File: config.mk
export PLATFORM = ihp-sg13g2
export DESIGN_NAME = uart_byte_link
export DESIGN_NICKNAME = d
export VERILOG_FILES = /design/src/rtl/uart_byte_link.sv
export SDC_FILE = /design/constraint.sdc
export NUM_CORES = 1
export LEC_CHECK = 0
export ABC_CLOCK_PERIOD_IN_PS = 2600
export BUFFER_PORTS_ARGS = -buffer_cell sg13g2_buf_2
export CORE_MARGIN = 18
export CORE_UTILIZATION = 47
export DETAILED_ROUTE_END_ITERATION = 8
export PLACE_DENSITY = 0.78
export SYNTH_ARGS = -nofsm -noshare
export SYNTH_HDL_FRONTEND = slang
export SYNTH_SLANG_ARGS = --single-unit
File: constraint.sdc
create_clock -name clk -period 2.6 [get_ports clk]
set_input_delay 0.39 -clock clk [delete_from_list [all_inputs] [get_ports clk]]
set_output_delay 0.39 -clock clk [all_outputs]
set_load 0.05 [all_outputs]
File: src/rtl/uart_byte_link.sv
// Byte-level 8N1 UART link between the disk device controller and the serial pins.
// Independent TX and RX FSMs; received bytes wait in a one-byte holding register until requested.
module uart_byte_link #(
    parameter int CLKS_PER_BIT = 868
) (
    input  logic       clk,
    input  logic       rst,
    input  logic       dev_enable,
    input  logic       dev_we,
    input  logic [7:0] dev_data_out,
    output logic [7:0] dev_data_in,
    output logic       dev_read_done,
    output logic       dev_write_done,
    input  logic       uart_rx,
    output logic       uart_tx,
    output logic       rx_overrun,
    output logic       rx_frame_err
);
    localparam int CW = $clog2(CLKS_PER_BIT);
    localparam logic [CW-1:0] BIT_LAST  = CW'(CLKS_PER_BIT - 1);
    localparam logic [CW-1:0] HALF_LAST = CW'(CLKS_PER_BIT / 2 - 1);

    typedef enum logic [2:0] {TX_IDLE, TX_START, TX_DATA, TX_STOP, TX_GAP} tx_state_e;
    typedef enum logic [1:0] {RX_IDLE, RX_START, RX_DATA, RX_STOP} rx_state_e;

    tx_state_e         tx_state_q, tx_state_d;
    logic [CW-1:0]     tx_cnt_q, tx_cnt_d;
    logic [2:0]        tx_bit_q, tx_bit_d;
    logic [7:0]        tx_shift_q, tx_shift_d;
    logic              tx_q, tx_d;
    logic              wdone_q, wdone_d;

    rx_state_e         rx_state_q, rx_state_d;
    logic [CW-1:0]     rx_cnt_q, rx_cnt_d;
    logic [2:0]        rx_bit_q, rx_bit_d;
    logic [7:0]        rx_shift_q, rx_shift_d;
    logic              rx_meta_q, rx_sync_q;
    logic              ferr_q, ferr_d;
    logic              rx_ok;

    logic [7:0]        hold_q, hold_d;
    logic              hold_valid_q, hold_valid_d;
    logic [7:0]        din_q, din_d;
    logic              rdone_q, rdone_d;
    logic              ovr_q, ovr_d;
    logic              deliver;

    // TX FSM; the line level is registered from the next state so it changes with the state.
    always_comb begin
        tx_state_d = tx_state_q;
        tx_cnt_d   = tx_cnt_q;
        tx_bit_d   = tx_bit_q;
        tx_shift_d = tx_shift_q;
        wdone_d    = 1'b0;
        case (tx_state_q)
            TX_IDLE: begin
                if (dev_enable && dev_we) begin
                    tx_shift_d = dev_data_out;
                    tx_cnt_d   = '0;
                    tx_state_d = TX_START;
                end
            end
            TX_START: begin
                if (tx_cnt_q == BIT_LAST) begin
                    tx_cnt_d   = '0;
                    tx_bit_d   = 3'd0;
                    tx_state_d = TX_DATA;
                end else begin
                    tx_cnt_d = tx_cnt_q + 1'b1;
                end
            end
            TX_DATA: begin
                if (tx_cnt_q == BIT_LAST) begin
                    tx_cnt_d   = '0;
                    tx_shift_d = {1'b0, tx_shift_q[7:1]};
                    if (tx_bit_q == 3'd7) tx_state_d = TX_STOP;
                    else                  tx_bit_d   = tx_bit_q + 3'd1;
                end else begin
                    tx_cnt_d = tx_cnt_q + 1'b1;
                end
            end
            TX_STOP: begin
                if (tx_cnt_q == BIT_LAST) begin
                    tx_cnt_d   = '0;
                    wdone_d    = 1'b1;
                    tx_state_d = TX_GAP;
                end else begin
                    tx_cnt_d = tx_cnt_q + 1'b1;
                end
            end
            default: tx_state_d = TX_IDLE;
        endcase
        case (tx_state_d)
            TX_START: tx_d = 1'b0;
            TX_DATA:  tx_d = tx_shift_d[0];
            default:  tx_d = 1'b1;
        endcase
    end

    // RX FSM on the synchronized line; the stop bit is judged at its mid-point.
    always_comb begin
        rx_state_d = rx_state_q;
        rx_cnt_d   = rx_cnt_q;
        rx_bit_d   = rx_bit_q;
        rx_shift_d = rx_shift_q;
        ferr_d     = 1'b0;
        rx_ok      = 1'b0;
        case (rx_state_q)
            RX_IDLE: begin
                if (!rx_sync_q) begin
                    rx_cnt_d   = '0;
                    rx_state_d = RX_START;
                end
            end
            RX_START: begin
                if (rx_cnt_q == HALF_LAST) begin
                    rx_cnt_d = '0;
                    rx_bit_d = 3'd0;
                    rx_state_d = rx_sync_q ? RX_IDLE : RX_DATA;
                end else begin
                    rx_cnt_d = rx_cnt_q + 1'b1;
                end
            end
            RX_DATA: begin
                if (rx_cnt_q == BIT_LAST) begin
                    rx_cnt_d   = '0;
                    rx_shift_d = {rx_sync_q, rx_shift_q[7:1]};
                    if (rx_bit_q == 3'd7) rx_state_d = RX_STOP;
                    else                  rx_bit_d   = rx_bit_q + 3'd1;
                end else begin
                    rx_cnt_d = rx_cnt_q + 1'b1;
                end
            end
            RX_STOP: begin
                if (rx_cnt_q == BIT_LAST) begin
                    rx_cnt_d   = '0;
                    rx_state_d = RX_IDLE;
                    rx_ok      = rx_sync_q;
                    ferr_d     = ~rx_sync_q;
                end else begin
                    rx_cnt_d = rx_cnt_q + 1'b1;
                end
            end
            default: rx_state_d = RX_IDLE;
        endcase
    end

    // Holding register and delivery; a delivery cycle is never followed directly by another.
    always_comb begin
        deliver      = dev_enable & ~dev_we & hold_valid_q & ~rdone_q;
        hold_d       = rx_ok ? rx_shift_q : hold_q;
        hold_valid_d = rx_ok | (hold_valid_q & ~deliver);
        ovr_d        = ovr_q | (rx_ok & hold_valid_q & ~deliver);
        din_d        = deliver ? hold_q : din_q;
        rdone_d      = deliver;
    end

    always_ff @(posedge clk) begin
        if (rst) begin
            tx_state_q   <= TX_IDLE;
            tx_cnt_q     <= '0;
            tx_bit_q     <= '0;
            tx_shift_q   <= '0;
            tx_q         <= 1'b1;
            wdone_q      <= 1'b0;
            rx_state_q   <= RX_IDLE;
            rx_cnt_q     <= '0;
            rx_bit_q     <= '0;
            rx_shift_q   <= '0;
            rx_meta_q    <= 1'b1;
            rx_sync_q    <= 1'b1;
            ferr_q       <= 1'b0;
            hold_q       <= '0;
            hold_valid_q <= 1'b0;
            din_q        <= '0;
            rdone_q      <= 1'b0;
            ovr_q        <= 1'b0;
        end else begin
            tx_state_q   <= tx_state_d;
            tx_cnt_q     <= tx_cnt_d;
            tx_bit_q     <= tx_bit_d;
            tx_shift_q   <= tx_shift_d;
            tx_q         <= tx_d;
            wdone_q      <= wdone_d;
            rx_state_q   <= rx_state_d;
            rx_cnt_q     <= rx_cnt_d;
            rx_bit_q     <= rx_bit_d;
            rx_shift_q   <= rx_shift_d;
            rx_meta_q    <= uart_rx;
            rx_sync_q    <= rx_meta_q;
            ferr_q       <= ferr_d;
            hold_q       <= hold_d;
            hold_valid_q <= hold_valid_d;
            din_q        <= din_d;
            rdone_q      <= rdone_d;
            ovr_q        <= ovr_d;
        end
    end

    assign uart_tx        = tx_q;
    assign dev_write_done = wdone_q;
    assign dev_read_done  = rdone_q;
    assign dev_data_in    = din_q;
    assign rx_overrun     = ovr_q;
    assign rx_frame_err   = ferr_q;
endmodule

Word-level counts from Yosys, hierarchy flattened
Cells that the tools add are included.
{"block": "classes", "bitwise_logic": 15, "n_eq_ne": 23, "add_sub_neg": 4, "reduce_logical": 17, "muxes": 35}
{"cell": "$mux 10", "count": 5}
{"cell": "$mux 3", "count": 11}
{"cell": "$pmux 10 s3", "count": 1}
{"cell": "$add 10x1->10 const B", "count": 2}
{"cell": "$eq 10x10->1 const B", "count": 2}
{"cell": "$ne 2x2->1 const B", "count": 10}
{"cell": "$pmux 10 s2", "count": 1}
{"cell": "$mux 8", "count": 2}
{"cell": "$pmux 8 s2", "count": 1}
{"cell": "$mux 2", "count": 6}
{"cell": "$pmux 3 s2", "count": 2}
{"cell": "$pmux 3 s4", "count": 1}
{"cell": "$eq 10x9->1 const B", "count": 1}
{"cell": "$eq 3x2->1 const B", "count": 3}
{"cell": "$pmux 2 s4", "count": 1}
{"cell": "$reduce_and 4->1", "count": 2}
{"cell": "$reduce_bool 2->1", "count": 4}
{"cell": "$not 1->1", "count": 7}
{"cell": "$add 3x1->3 const B", "count": 2}
{"cell": "$and 1x1->1", "count": 6}
{"cell": "$eq 3x1->1 const B", "count": 2}
{"cell": "$eq 3x3->1 const B", "count": 2}
{"cell": "$reduce_or 3->1", "count": 2}
{"cell": "$reduce_and 5->1", "count": 1}
{"cell": "other kinds (11)", "count": 17}
{"block": "totals", "word_cells": 113, "output_inout_bits": 13, "ff_bits": 71, "in_bits": 13}

Depth between registers and ports, before layout
Gate-level depths: netlist of run 1.
{"block": "logic_depth", "depth_word": 7, "ltp_mapped": 6, "mapped_depth_nobuf": 5}

Least setup slack after synthesis of run 1
OpenSTA, ideal clock, no wires.
{"block": "synth_timing", "path_kind": "register to register", "startpoint": "register tx_cnt_q[0]", "endpoint": "register tx_q (netlist: uart_tx)", "stages_incl_launch_ff": 7, "t_arrival_ps": 1014, "required_time_ps": 2469, "path_buffers": 1, "synth_period_minus_slack_ps": 1145, "path_slack_ps": 1455, "cell_sequence": "dfrbpq_1 > nand2_2 > nor4_2 > buf_8 > nand3_1 > a221oi_1 > a22oi_1"}
{"block": "synth_via", "elab_chain_cells": 5, "word_cells_on_any_way": 10, "cone_classes": "eq/ne: 3; mux: 7"}
{"element": "start, declared", "line_no": "27", "text": "logic [CW-1:0] tx_cnt_q, tx_cnt_d;"}
{"element": "start signal, assigned", "line_no": "180", "text": "tx_cnt_q <= tx_cnt_d;"}
{"element": "$eq 10x10->1 (*)", "line_no": "64, 73, 83"}
{"element": "$mux 3 (on tied branches)", "line_no": "83, 64, 73"}
{"element": "$pmux 3 s4", "line_no": "55", "text": "case (tx_state_q)"}
{"element": "$eq 3x2->1 or $eq 3x1->1 (tied branches)", "line_no": "93", "text": "case (tx_state_d)"}
{"element": "$pmux 1 s2 (*)", "line_no": "93"}
{"element": "end signal, assigned", "line_no": "183", "text": "tx_q <= tx_d;"}
{"element": "end, declared", "line_no": "30", "text": "logic tx_q, tx_d;"}
Every way passes the cells marked *; elsewhere a longest branch is shown, timed or not. The select of a mux whose other input is x is not followed.
A chain may end at the register's enable or synchronous reset.

Worst setup path after layout of run 1
{"block": "layout_timing", "startpoint": "register tx_cnt_q[0]", "endpoint": "register tx_shift_q[4]"}
{"block": "layout_via", "elab_chain_cells": 3}
{"element": "$eq 10x10->1", "line_no": "73", "text": "if (tx_cnt_q == BIT_LAST) begin"}
{"element": "$ne 2x2->1 (no line)"}
{"element": "$reduce_and 3->1 (no line)"}
{"element": "end signal, assigned", "line_no": "182", "text": "tx_shift_q <= tx_shift_d;"}
{"element": "end, declared", "line_no": "29", "text": "logic [7:0] tx_shift_q, tx_shift_d;"}
No other way between the ends.

==> results of run 1 <==
## flip-flops by register name, indices dropped and copies added, names as in the netlist, 2 cells and up
signal / flops
rx_bit_q: 3
rx_shift_q: 8
dev_data_in: 8
tx_cnt_q: 10
tx_state_q: 3
hold_q: 8
rx_cnt_q: 10
rx_state_q: 2
tx_shift_q: 8
tx_bit_q: 3
## per-stage QoR
step / utilization (%) / total power, uW / std cells
2_1_floorplan: - / 1620 / 457
3_3_place_gp: 54.2 / 1650 / 483
3_5_place_dp: 54.2 / 1650 / 483
4_1_cts: 57.5 / 2440 / 509
5_1_grt: 57.5 / 2510 / 509
6_report: 57.5 / 2420 / 509
## power by group through the flow
stage	sequential [uW]	clock, uW	combinational [uW]
global placement	1530	0	113
floorplan	1530	0	86.1
finish	1520	779	119
global route	1520	851	135
detailed placement	1540	0	116
CTS	1520	800	116
## cells by family (layout without fill, tap and decap cells)
kind of cell | after synthesis | after routing | synth area share, %
AOI/OAI and AO/OA | 81 | 81 | 12.6
xor gates and xnor gates | 8 | 8 | 1.78
buffers and inverters | 36 | 88 | 4.43
DFF | 71 | 71 | 53.4
muxes | 10 | 10 | 2.79
other | 1 | 71 | 0.111
and+or+nand+nor | 180 | 180 | 24.8
## how the worst min path moves through the flow
stage	start	endpoint	cells past startpoint
4_1_cts	uart_rx	rx_meta_q	2
3_5_place_dp	rx_meta_q	rx_sync_q	1
5_1_grt	uart_rx	rx_meta_q	2
6_report	uart_rx	rx_meta_q	2
2_1_floorplan	rx_meta_q	rx_sync_q	1
3_3_place_gp	rx_meta_q	rx_sync_q	1
## cells in the final DEF, fill, tap and decap left out, types with 8 or more instances in the layout
master	synthesis	layout
dfrbpq_1	71	71
tiehi	1	71
nand2_1	51	51
a21oi_1	40	40
nor2_1	30	30
buf_2	3	25
inv_1	15	24
buf_1	14	21
buf_8	3	16
nand3_1	15	15
nor3_1	15	15
a22oi_1	14	14
o21ai_1	14	14
and2_1	13	13
nand4_1	12	12
mux2_1	10	10
nand2b_1	8	8
## final cells by class
class	count	area, sq um	share of cell area, %
Multi-Input combinational cell	279	2740	35.8
Clock inverter	9	49.0	0.641
Tie cell	71	515	6.74
Timing Repair Buffer	46	379	4.96
Inverter	16	88.9	1.16
Sequential cell	71	3480	45.5
Clock buffer	17	392	5.13
## layer usage
| metal | vias up | share of wire (%) | global-route usage [%] |
|---|---|---|---|
| Metal3 | 87 | 41 | 9.36 |
| Metal2 | 1296 | 55 | 17.5 |
| Metal5 | - | 0 | 0 |
| Metal4 | 0 | 4.0 | 0 |
| Metal1 | 1585 | - | - |
==> key figures, run 1 <==
Routing
  – Number of search-and-repair iterations in the first detailed-routing pass: 4
  – DRC marker count from the first detailed-route iteration: 224
  – Routed vias/inst: 5.83
  – DRC Markers: 0
  – Length of routed Metal4 wiring: 417 microns
  – Antenna-violating nets left: 0
  – Post-detailed-route wirelength per cell: 20.7 microns
  – Vias: 2968
  – Metal3 layer wire length in the routed design: 4360 microns
  – Metal2 Wirelength: 5760 microns
  – Final Routed Wirelength: 10500 microns

Critical path
  – Critical Path Sink Type: register
  – R2r setup slk: 1.10 ns
  – Crit-path max FO: 8
  – Crit path cell chain: nand2_2 -> nor4_2 -> buf_1 -> and3_1 -> buf_1 -> a22oi_1 -> a21oi_1
  – Terminus of the critical flop-to-flop path: tx_shift_q[4]
  – Data required time of the worst path: 2.81 ns
  – Length in cells of the worst reg-to-reg path: 7
  – Buf/Inv on CP: 2
  – Setup CP Type: register to register
  – Launch point of the critical path: tx_cnt_q[0]
  – Slowest stage delay, CP: 0.30 ns
  – Most prevalent standard cell on the critical path: buf_1
  – Critical path launch point type: register
  – Family with the most delay on the worst path: simple AND/OR/NAND/NOR gates
  – Critical path depth in cells: 7
  – Crit path to: tx_shift_q[4]
  – Slowest stage cell, crit path: nor4_2
  – Source of the worst register-to-register timing path: tx_cnt_q[0]
  – Arr. time, crit path: 1.71 ns

Place
  – Post-detail-place hpwl: 8060 microns
  – Final GP Congestion: 0.465
  – Port Buffers: 25
  – Placement Setup Slack: 1.12 ns
  – DP Area: 7200 sq um

Power
  – PwrDens: 317 nW/um^2
  – Clock Power Share: 32.2%
  – Fraction of power consumed by sequential logic: 62.9%
  – Switching power total: 404 uW
  – Portion of total power attributed to combinational logic: 4.9%
  – Net Sw Frac: 16.7%
  – Peak supply drop: 3.37 mV
  – LEAKAGE: 0.383 uW
  – Internal power: 2020 uW

STA
  – WHS: 0.225 ns
  – Final count of pins violating max slew: 0
  – RSZ-0062 raised after global routing: false
  – Final critical-path required period: 1.50 ns
  – Maximum operating frequency: 666 MHz
  – Period Utilization, post-route: 57.8%
  – Actual slew at the worst max-slew pin: 0.316 ns
  – Max-fanout violation count: 1
  – Worst rel slew slack: 87.4%
  – Post-route setup TNS: 0 ns
  – Hold Violations, Final: 0
  – Worst setup slack after layout: 1.10 ns
  – Final-report setup violation count: 0
  – Layout Skew: 0.00882 ns

Clock tree
  – CTS tree: done
  – Worst-skew pair later-pin latency: 0.33 ns
  – Setup Fix Bufs, Post-CTS: 0
  – Clock buffer count from CTS: 17
  – Clock-pin transition on the worst setup and hold timing paths: 0.03 ns
  – Total of hold buffers inserted after clock tree synthesis: 0
  – Clock sink total: 71
  – Maximum clock path buffer count: 2
  – Cell chosen for the clock root: buf_4
  – H-tree Lvls: 4
  – Resize count post-CTS: 0

Synth
  – Synth Cell Area: 6510 sq um
  – Synth warn: 1
  – Mapped Cells: 387
  – Main area contributors after synthesis: dfrbpq_1 (53%), nand2_1 (5.7%), a21oi_1 (5.6%), nor2_1 (3.3%), mux2_1 (2.8%)
  – Average instance area after synthesis: 16.8 sq um
  – Yosys reg bits: 71
  – Cell types with the highest counts after synthesis: dfrbpq_1 (71), nand2_1 (51), a21oi_1 (40), nor2_1 (30)
  – Share of the synthesized area in the top cell type: 53.4%
  – Number of unique standard cell types used by synthesis: 33
  – Biggest area consumer among synthesized cells: dfrbpq_1
  – Most repeated cell in the gate-level netlist after synthesis: dfrbpq_1
  – Part of the Yosys area used for sequential elements: 53.4%
  – Prevailing post-synth register cell: dfrbpq_1

Status
  – Status: finished, violations left
  – Violations in the final reports: max-fanout violations

Final layout
  – Share of layout cells above drive strength 1: 9.82%
  – Antenna diode count: 0
  – Area delta synth->final: 17.3%
  – Final-stage net count: 515
  – Final instance area: 7640 sq um
  – Fill cell count: 723

Floorplanning
  – Site row count: 30
  – DIE WIDTH: 154 microns
  – Well tap count: 0
  – Die Height: 154 microns
  – Io pins: 26
  – Area of the core: 13300 sq um
  – Initial standard-cell utilization of the core: 49.0%
  – Die Area: 23600 sq um

GRT
  – Antenna violations before repair: 0
  – Largest net degree at the start of global routing: 17
  – Overall fraction of global-route tracks in use: 6.47%
  – Vias in the first global route: 2897
  – First-pass GRT wire length: 17600 microns
  – Remaining global-route overflow: 0

Flow run
  – Max_cap viols: 0

Hold path
  – Hold Crit Class: input port to register
(Power assumes the default switching activity.)
==> run 2: changes to the inputs <==
ABC_CLOCK_PERIOD_IN_PS = 1400   (was 2600)
clock period = 1.4 ns   (was 2.6 ns; I/O delays follow)
==> run 2 against run 1 <==
The flow still finishes with violations (max-fanout violations). Clock power increased by 85%. Global-route usage fell by 0.15 points. Critical path depth shrank 1.
==> key figures, run 2 (synthesis gave the netlist of run 1 again) <==
GRT
  – Remaining global-route overflow: 0 (unchanged)
  – Antenna violations before repair: 0 (unchanged)
  – Overall fraction of global-route tracks in use: 6.32% (-0.15 points)
  – Largest net degree at the start of global routing: 17 (unchanged)
  – First-pass GRT wire length: 17400 microns (-0.82%)
  – Vias in the first global route: 2939 (+1.4%)

STA
  – Actual slew at the worst max-slew pin: 0.279 ns (-0.0372 ns)
  – Post-route setup TNS: 0 ns (unchanged)
  – Maximum operating frequency: 784 MHz (+18%)
  – Hold Violations, Final: 0 (unchanged)
  – Period Utilization, post-route: 91.1% (+33 points)
  – Final-report setup violation count: 0 (unchanged)
  – Final critical-path required period: 1.27 ns (-0.227 ns)
  – Worst rel slew slack: 88.9% (+1.5 points)
  – Max-fanout violation count: 1 (unchanged)
  – Layout Skew: 0.00445 ns (-0.00437 ns)
  – RSZ-0062 raised after global routing: false
  – Final count of pins violating max slew: 0 (unchanged)

Routing
  – DRC marker count from the first detailed-route iteration: 277 (+24%)
  – Antenna-violating nets left: 0 (unchanged)
  – Number of search-and-repair iterations in the first detailed-routing pass: 4 (unchanged)
  – Vias: 2983 (+0.51%)
  – Final Routed Wirelength: 10300 microns (-2.3%)
  – Post-detailed-route wirelength per cell: 19.9 microns (-4.0%)
  – Length of routed Metal4 wiring: 200 microns (-52%)
  – Routed vias/inst: 5.76 (-1.2%)
  – Metal3 layer wire length in the routed design: 4390 microns (+0.53%)
  – DRC Markers: 0 (unchanged)
  – Metal2 Wirelength: 5710 microns (-0.76%)

Clock tree
  – Worst-skew pair later-pin latency: 0.33 ns (about the same)
  – Clock sink total: 71 (unchanged)
  – Clock buffer count from CTS: 17 (unchanged)
  – Clock-pin transition on the worst setup and hold timing paths: 0.03 ns (about the same)
  – H-tree Lvls: 4 (unchanged)
  – Maximum clock path buffer count: 2 (unchanged)
  – CTS tree: done
  – Cell chosen for the clock root: buf_4

Final layout
  – Antenna diode count: 0 (unchanged)
  – Combined area of the multi-input logic cells: 2740 sq um (unchanged)
  – Share of layout cells above drive strength 1: 10.6% (+0.79 points)
  – Sequential standard cell area: 3480 sq um (unchanged)
  – Layout Cells excl Fill: 518 (+1.8%)
  – Biggest regs: rx_cnt_q x10, tx_cnt_q x10
  – Fill cell count: 711 (-1.7%)
  – Final-stage net count: 524 (+1.7%)
  – Area delta synth->final: 18.6%
  – Most frequent cells in the layout: dfrbpq_1 (71), tiehi (71), nand2_1 (51)

Status
  – Status: finished, violations left
  – Violations in the final reports: max-fanout violations

Floorplanning
  – Die Area: 23600 sq um (unchanged)
  – Area of the core: 13300 sq um (unchanged)
  – Well tap count: 0 (unchanged)
  – DIE WIDTH: 154 microns (unchanged)
  – Initial standard-cell utilization of the core: 49.0% (unchanged)
  – Die Height: 154 microns (unchanged)
  – Site row count: 30 (unchanged)
  – Io pins: 26 (unchanged)

Place
  – Port Buffers: 25 (unchanged)
  – Placed instance count: 491 (+1.7%)
  – Final GP Congestion: 0.472 (+1.5%)
  – Post-detail-place hpwl: 7820 microns (-3.0%)

Hold path
  – Hold Crit Class: input port to register

Power
  – LEAKAGE: 0.383 uW (+0.11%)
  – Final Power: 4490 uW (+86%)
  – Peak supply drop: 9.20 mV (+170%)
  – PwrDens: 582 nW/um^2 (+84%)

Critical path
  – Critical path launch point type: register
  – Critical Path Sink Type: register
  – Data required time of the worst path: 1.60 ns (-1.21 ns)
  – Arr. time, crit path: 1.48 ns (-0.23 ns)
  – Setup CP Type: register to register
  – Crit-path max FO: 7 (-1)

Flow run
  – Max_cap viols: 0 (unchanged)
-- run 2: changes by cell type in the layout (fill, tap and decap cells not counted), sizes merged --
cell  before  now
buf       63   72
-- run 2: path summary, 6_finish.rpt --
kind / start / end / slack (ns) / cells after the start
setup / recovery: tx_cnt_q[7] / uart_tx / 0.13 / 6
hold / removal: uart_rx / rx_meta_q / 0.04 / 2
setup reg to reg: tx_cnt_q[7] / uart_tx / 0.13 / 6
hold reg to reg: rx_meta_q / rx_sync_q / 0.28 / 1
-- run 2: where the power goes --
| group | switching [uW] | internal, uW |
|---|---|---|
| sequential | 34.2 | 2790 |
| clock | 562 | 880 |
| combinational | 149 | 80.1 |
-- run 2: final cells by class --
type                            count  share of cell area [%]
Clock buffer                       17                    5.08
Sequential cell                    71                    45.0
Inverter                           16                    1.15
Tie cell                           71                    6.67
Multi-Input combinational cell    279                    35.5
Clock inverter                      9                   0.634
Timing Repair Buffer               55                    5.94
-- run 2: routing by layer --
| layer | track usage (%) | share of wire, % | vias up |
|---|---|---|---|
| Metal1 | - | - | 1605 |
| Metal2 | 16.9 | 55 | 1324 |
| Metal3 | 9.28 | 43 | 54 |
| Metal4 | 0 | 1.9 | 0 |
| Metal5 | 0 | 0 | - |
-- run 2: what timing repair did --
action                                  4_1_cts  5_1_grt
endpoints found under the hold margin         0        0
resized for setup                             0        1
endpoints found under the setup margin        0        4
setup buffers                                 0        1
hold buffers                                  0        0
-- run 2: worst max-delay path: stages (launching register included) --
cell and delay (ns):
dfrbpq_1 0.21, nand2b_1 0.11, nor4_2 0.24, buf_2 0.18, nand3_1 0.12, a221oi_1 0.18, a22oi_1 0.10
-- run 2: metrics by stage --
stage | instance area [sq um] | hold slack (ns) | setup WS [ns] | utilization (%)
6_report | 7720 | 0.0418 | 0.125 | 58.1
5_1_grt | 7720 | 0.0214 | 0.000885 | 58.1
4_1_cts | 7710 | 0.0341 | 0.0761 | 58.1
3_5_place_dp | 7270 | 0.275 | 0.0929 | 54.8
3_3_place_gp | 7270 | 0.270 | 0.165 | 54.8
2_1_floorplan | 7020 | 0.266 | 0.255 | -
==> run 3: changes to the inputs <==
ABC_CLOCK_PERIOD_IN_PS = 1200   (was 1400)
CORE_UTILIZATION = 30   (was 47)
PLACE_DENSITY = 0.57   (was 0.78)
clock period = 1.2 ns   (was 1.4 ns; I/O delays follow)
==> run 3 against run 2 <==
The flow still finishes with violations (max-fanout violations). Final cell count rose by 7.1%. Global-route usage is 1.5 points lower. Critical path depth stayed put. Power rose by 43%. Flip-flop and latch count unchanged. Cell area grew 9.4%. Count of clock-buffer cells in the layout is the same. Sequential power is 17% higher. Largest cell class unchanged. Largest power group unchanged.
==> key figures, run 3 (synthesis gave the netlist of run 1 again) <==
Critical path
  – Slowest stage delay, CP: 0.23 ns (about the same)
  – Data required time of the worst path: 1.37 ns (-0.23 ns)
  – Source of the worst register-to-register timing path: tx_state_q[0]
  – Critical Path Sink Type: register
  – Critical path launch point type: register
  – Critical path depth in cells: 6 (unchanged)
  – Crit path cell chain: nand2b_1 -> nor4_2 -> a21oi_2 -> buf_1 -> a22oi_1 -> nor2_1
  – Arr. time, crit path: 1.30 ns (-0.18 ns)
  – Family with the most delay on the worst path: simple AND/OR/NAND/NOR gates
  – R2r setup slk: 0.07 ns (-0.06 ns)
  – Slowest stage cell, crit path: dfrbpq_1
  – Length in cells of the worst reg-to-reg path: 6 (unchanged)
  – Setup CP Type: register to register
  – Crit-path max FO: 7 (unchanged)
  – Buf/Inv on CP: 1 (unchanged)
  – Terminus of the critical flop-to-flop path: tx_shift_q[7]

Routing
  – Post-detailed-route wirelength per cell: 20.4 microns (+2.8%)
  – Length of routed Metal4 wiring: 269 microns (+35%)
  – Number of search-and-repair iterations in the first detailed-routing pass: 4 (unchanged)
  – Routed vias/inst: 5.57 (-3.3%)
  – DRC marker count from the first detailed-route iteration: 164 (-41%)
  – DRC Markers: 0 (unchanged)
  – Antenna-violating nets left: 0 (unchanged)
  – Vias: 3092 (+3.7%)
  – Metal3 layer wire length in the routed design: 4670 microns (+6.4%)
  – Final Routed Wirelength: 11300 microns (+10%)
  – Uppermost signal routing layer after detailed routing: Metal4
  – Metal2 Wirelength: 6410 microns (+12%)

GRT
  – Vias in the first global route: 3117 (+6.1%)
  – Antenna violations before repair: 0 (unchanged)
  – First-pass GRT wire length: 18400 microns (+5.9%)
  – Largest net degree at the start of global routing: 17 (unchanged)
  – Remaining global-route overflow: 0 (unchanged)
  – Overall fraction of global-route tracks in use: 4.78% (-1.5 points)

Hold path
  – Hold Crit Class: input port to register
  – Hold path depth: 2 (unchanged)
  – Worst hold start: uart_rx
  – Min-Delay Endpoint: rx_meta_q

STA
  – Maximum operating frequency: 883 MHz (+13%)
  – WHS: 0.0541 ns (+0.0123 ns)
  – RSZ-0062 raised after global routing: true
  – Worst rel slew slack: 91.3% (+2.4 points)
  – Post-route setup TNS: 0 ns (unchanged)
  – Layout Skew: 0.00813 ns (+0.00368 ns)
  – Period Utilization, post-route: 94.3% (+3.3 points)
  – Max-fanout violation count: 1 (unchanged)
  – Final critical-path required period: 1.13 ns (-0.143 ns)
  – Actual slew at the worst max-slew pin: 0.218 ns (-0.0610 ns)
  – Hold Violations, Final: 0 (unchanged)
  – Worst setup slack after layout: 0.0680 ns (-0.0571 ns)
  – Final-report setup violation count: 0 (unchanged)
  – Final count of pins violating max slew: 0 (unchanged)

Clock tree
  – Worst-skew pair later-pin latency: 0.30 ns (-0.03 ns)
  – Maximum clock path buffer count: 2 (unchanged)
  – CTS tree: done
  – Cell chosen for the clock root: buf_8
  – Total of hold buffers inserted after clock tree synthesis: 0 (unchanged)
  – H-tree Lvls: 4 (unchanged)
  – Clock buffer count from CTS: 17 (unchanged)
  – Clock sink total: 71 (unchanged)
  – Clock-pin transition on the worst setup and hold timing paths: 0.03 ns (about the same)

Final layout
  – Final-stage net count: 561 (+7.1%)
  – Most common cell after layout, fill and taps aside: tiehi
  – Layout Cells excl Fill: 555 (+7.1%)
  – Fill cell count: 1353 (+90%)
  – Most frequent cells in the layout: tiehi (71), dfrbpq_1 (67), nand2_1 (51)
  – Final instance area: 8450 sq um (+9.4%)
  – Area delta synth->final: 29.7%
  – Biggest regs: rx_cnt_q x10, tx_cnt_q x10
  – Antenna diode count: 0 (unchanged)
  – Share of layout cells above drive strength 1: 14.1% (+3.4 points)

Status
  – Status: finished, violations left
  – Violations in the final reports: max-fanout violations

Place
  – Placement Setup Slack: 0.0119 ns (-0.0810 ns)
  – Final GP Congestion: 0.436 (-7.7%)
  – Port Buffers: 25 (unchanged)
  – Post-detail-place hpwl: 8680 microns (+11%)
  – DP Area: 7540 sq um (+3.7%)
  – Placed instance count: 523 (+6.5%)

Floorplanning
  – Area of the core: 21100 sq um (+59%)
  – Io pins: 26 (unchanged)
  – Die Area: 33600 sq um (+42%)
  – DIE WIDTH: 183 microns (+19%)
  – Well tap count: 0 (unchanged)
  – Die Height: 183 microns (+19%)
  – Initial standard-cell utilization of the core: 30.9% (-18 points)
  – Site row count: 38 (+27%)

Power
  – Peak supply drop: 27.8 mV (+200%)
  – PwrDens: 763 nW/um^2 (+31%)
  – LEAKAGE: 0.826 uW (+120%)

Flow run
  – Max_cap viols: 0 (unchanged)
-- run 3: changes by cell type in the layout (fill, tap and decap cells not counted), sizes merged --
| cell | delta |
|---|---|
| buf | +37 |
-- run 3: routing by layer --
| metal | up-vias | global-route usage, % |
|---|---|---|
| Metal4 | 0 | 0.121 |
| Metal3 | 63 | 7.23 |
| Metal5 | - | 0 |
| Metal2 | 1353 | 12.4 |
| Metal1 | 1676 | - |
-- run 3: cell type report --
class,count,area [sq um],area share (%)
Tie cell,71,515,6.10
Multi-Input combinational cell,279,2770,32.8
Clock buffer,17,749,8.87
Inverter,16,88.9,1.05
Sequential cell,71,3490,41.3
Clock inverter,9,49.0,0.580
Timing Repair Buffer,92,787,9.32
-- run 3: worst max path at each step --
stage / from / endpoint
after floorplan: tx_cnt_q[0] / uart_tx
after global placement: tx_state_q[0] / tx_shift_q[7]
after detailed placement: rx_cnt_q[8] / rx_cnt_q[7]
after CTS: tx_state_q[0] / tx_shift_q[7]
after global routing: tx_state_q[0] / tx_shift_q[7]
final: tx_state_q[0] / tx_shift_q[7]
-- run 3: worst reg2reg max path, stage delays in order, from the launching register on --
cell and delay [ns]:
dfrbpq_1 0.23, nand2b_1 0.18, nor4_2 0.20, a21oi_2 0.10
buf_1 0.14, a22oi_1 0.11, nor2_1 0.04
-- run 3: timing repair --
| item | 4_1_cts | 5_1_grt |
|---|---|---|
| gates resized for setup | 1 | 14 |
| pin swaps | 1 | 8 |
| setup endpoints to repair | 1 | 28 |
| setup buffers | 0 | 6 |
-- run 3: power breakdown --
part / internal, uW / switching (uW) / total (uW)
sequential: 3260 / 30.7 / 3290
clock: 2010 / 831 / 2850
combinational: 114 / 194 / 308
total: 5390 / 1060 / 6440
-- run 3: metrics by stage --
stage	power [uW]	utilization, %
2_1_floorplan	3510	-
3_3_place_gp	3600	35.7
3_5_place_dp	3610	35.7
4_1_cts	6480	39.5
5_1_grt	6650	40.0
6_report	6440	40.0
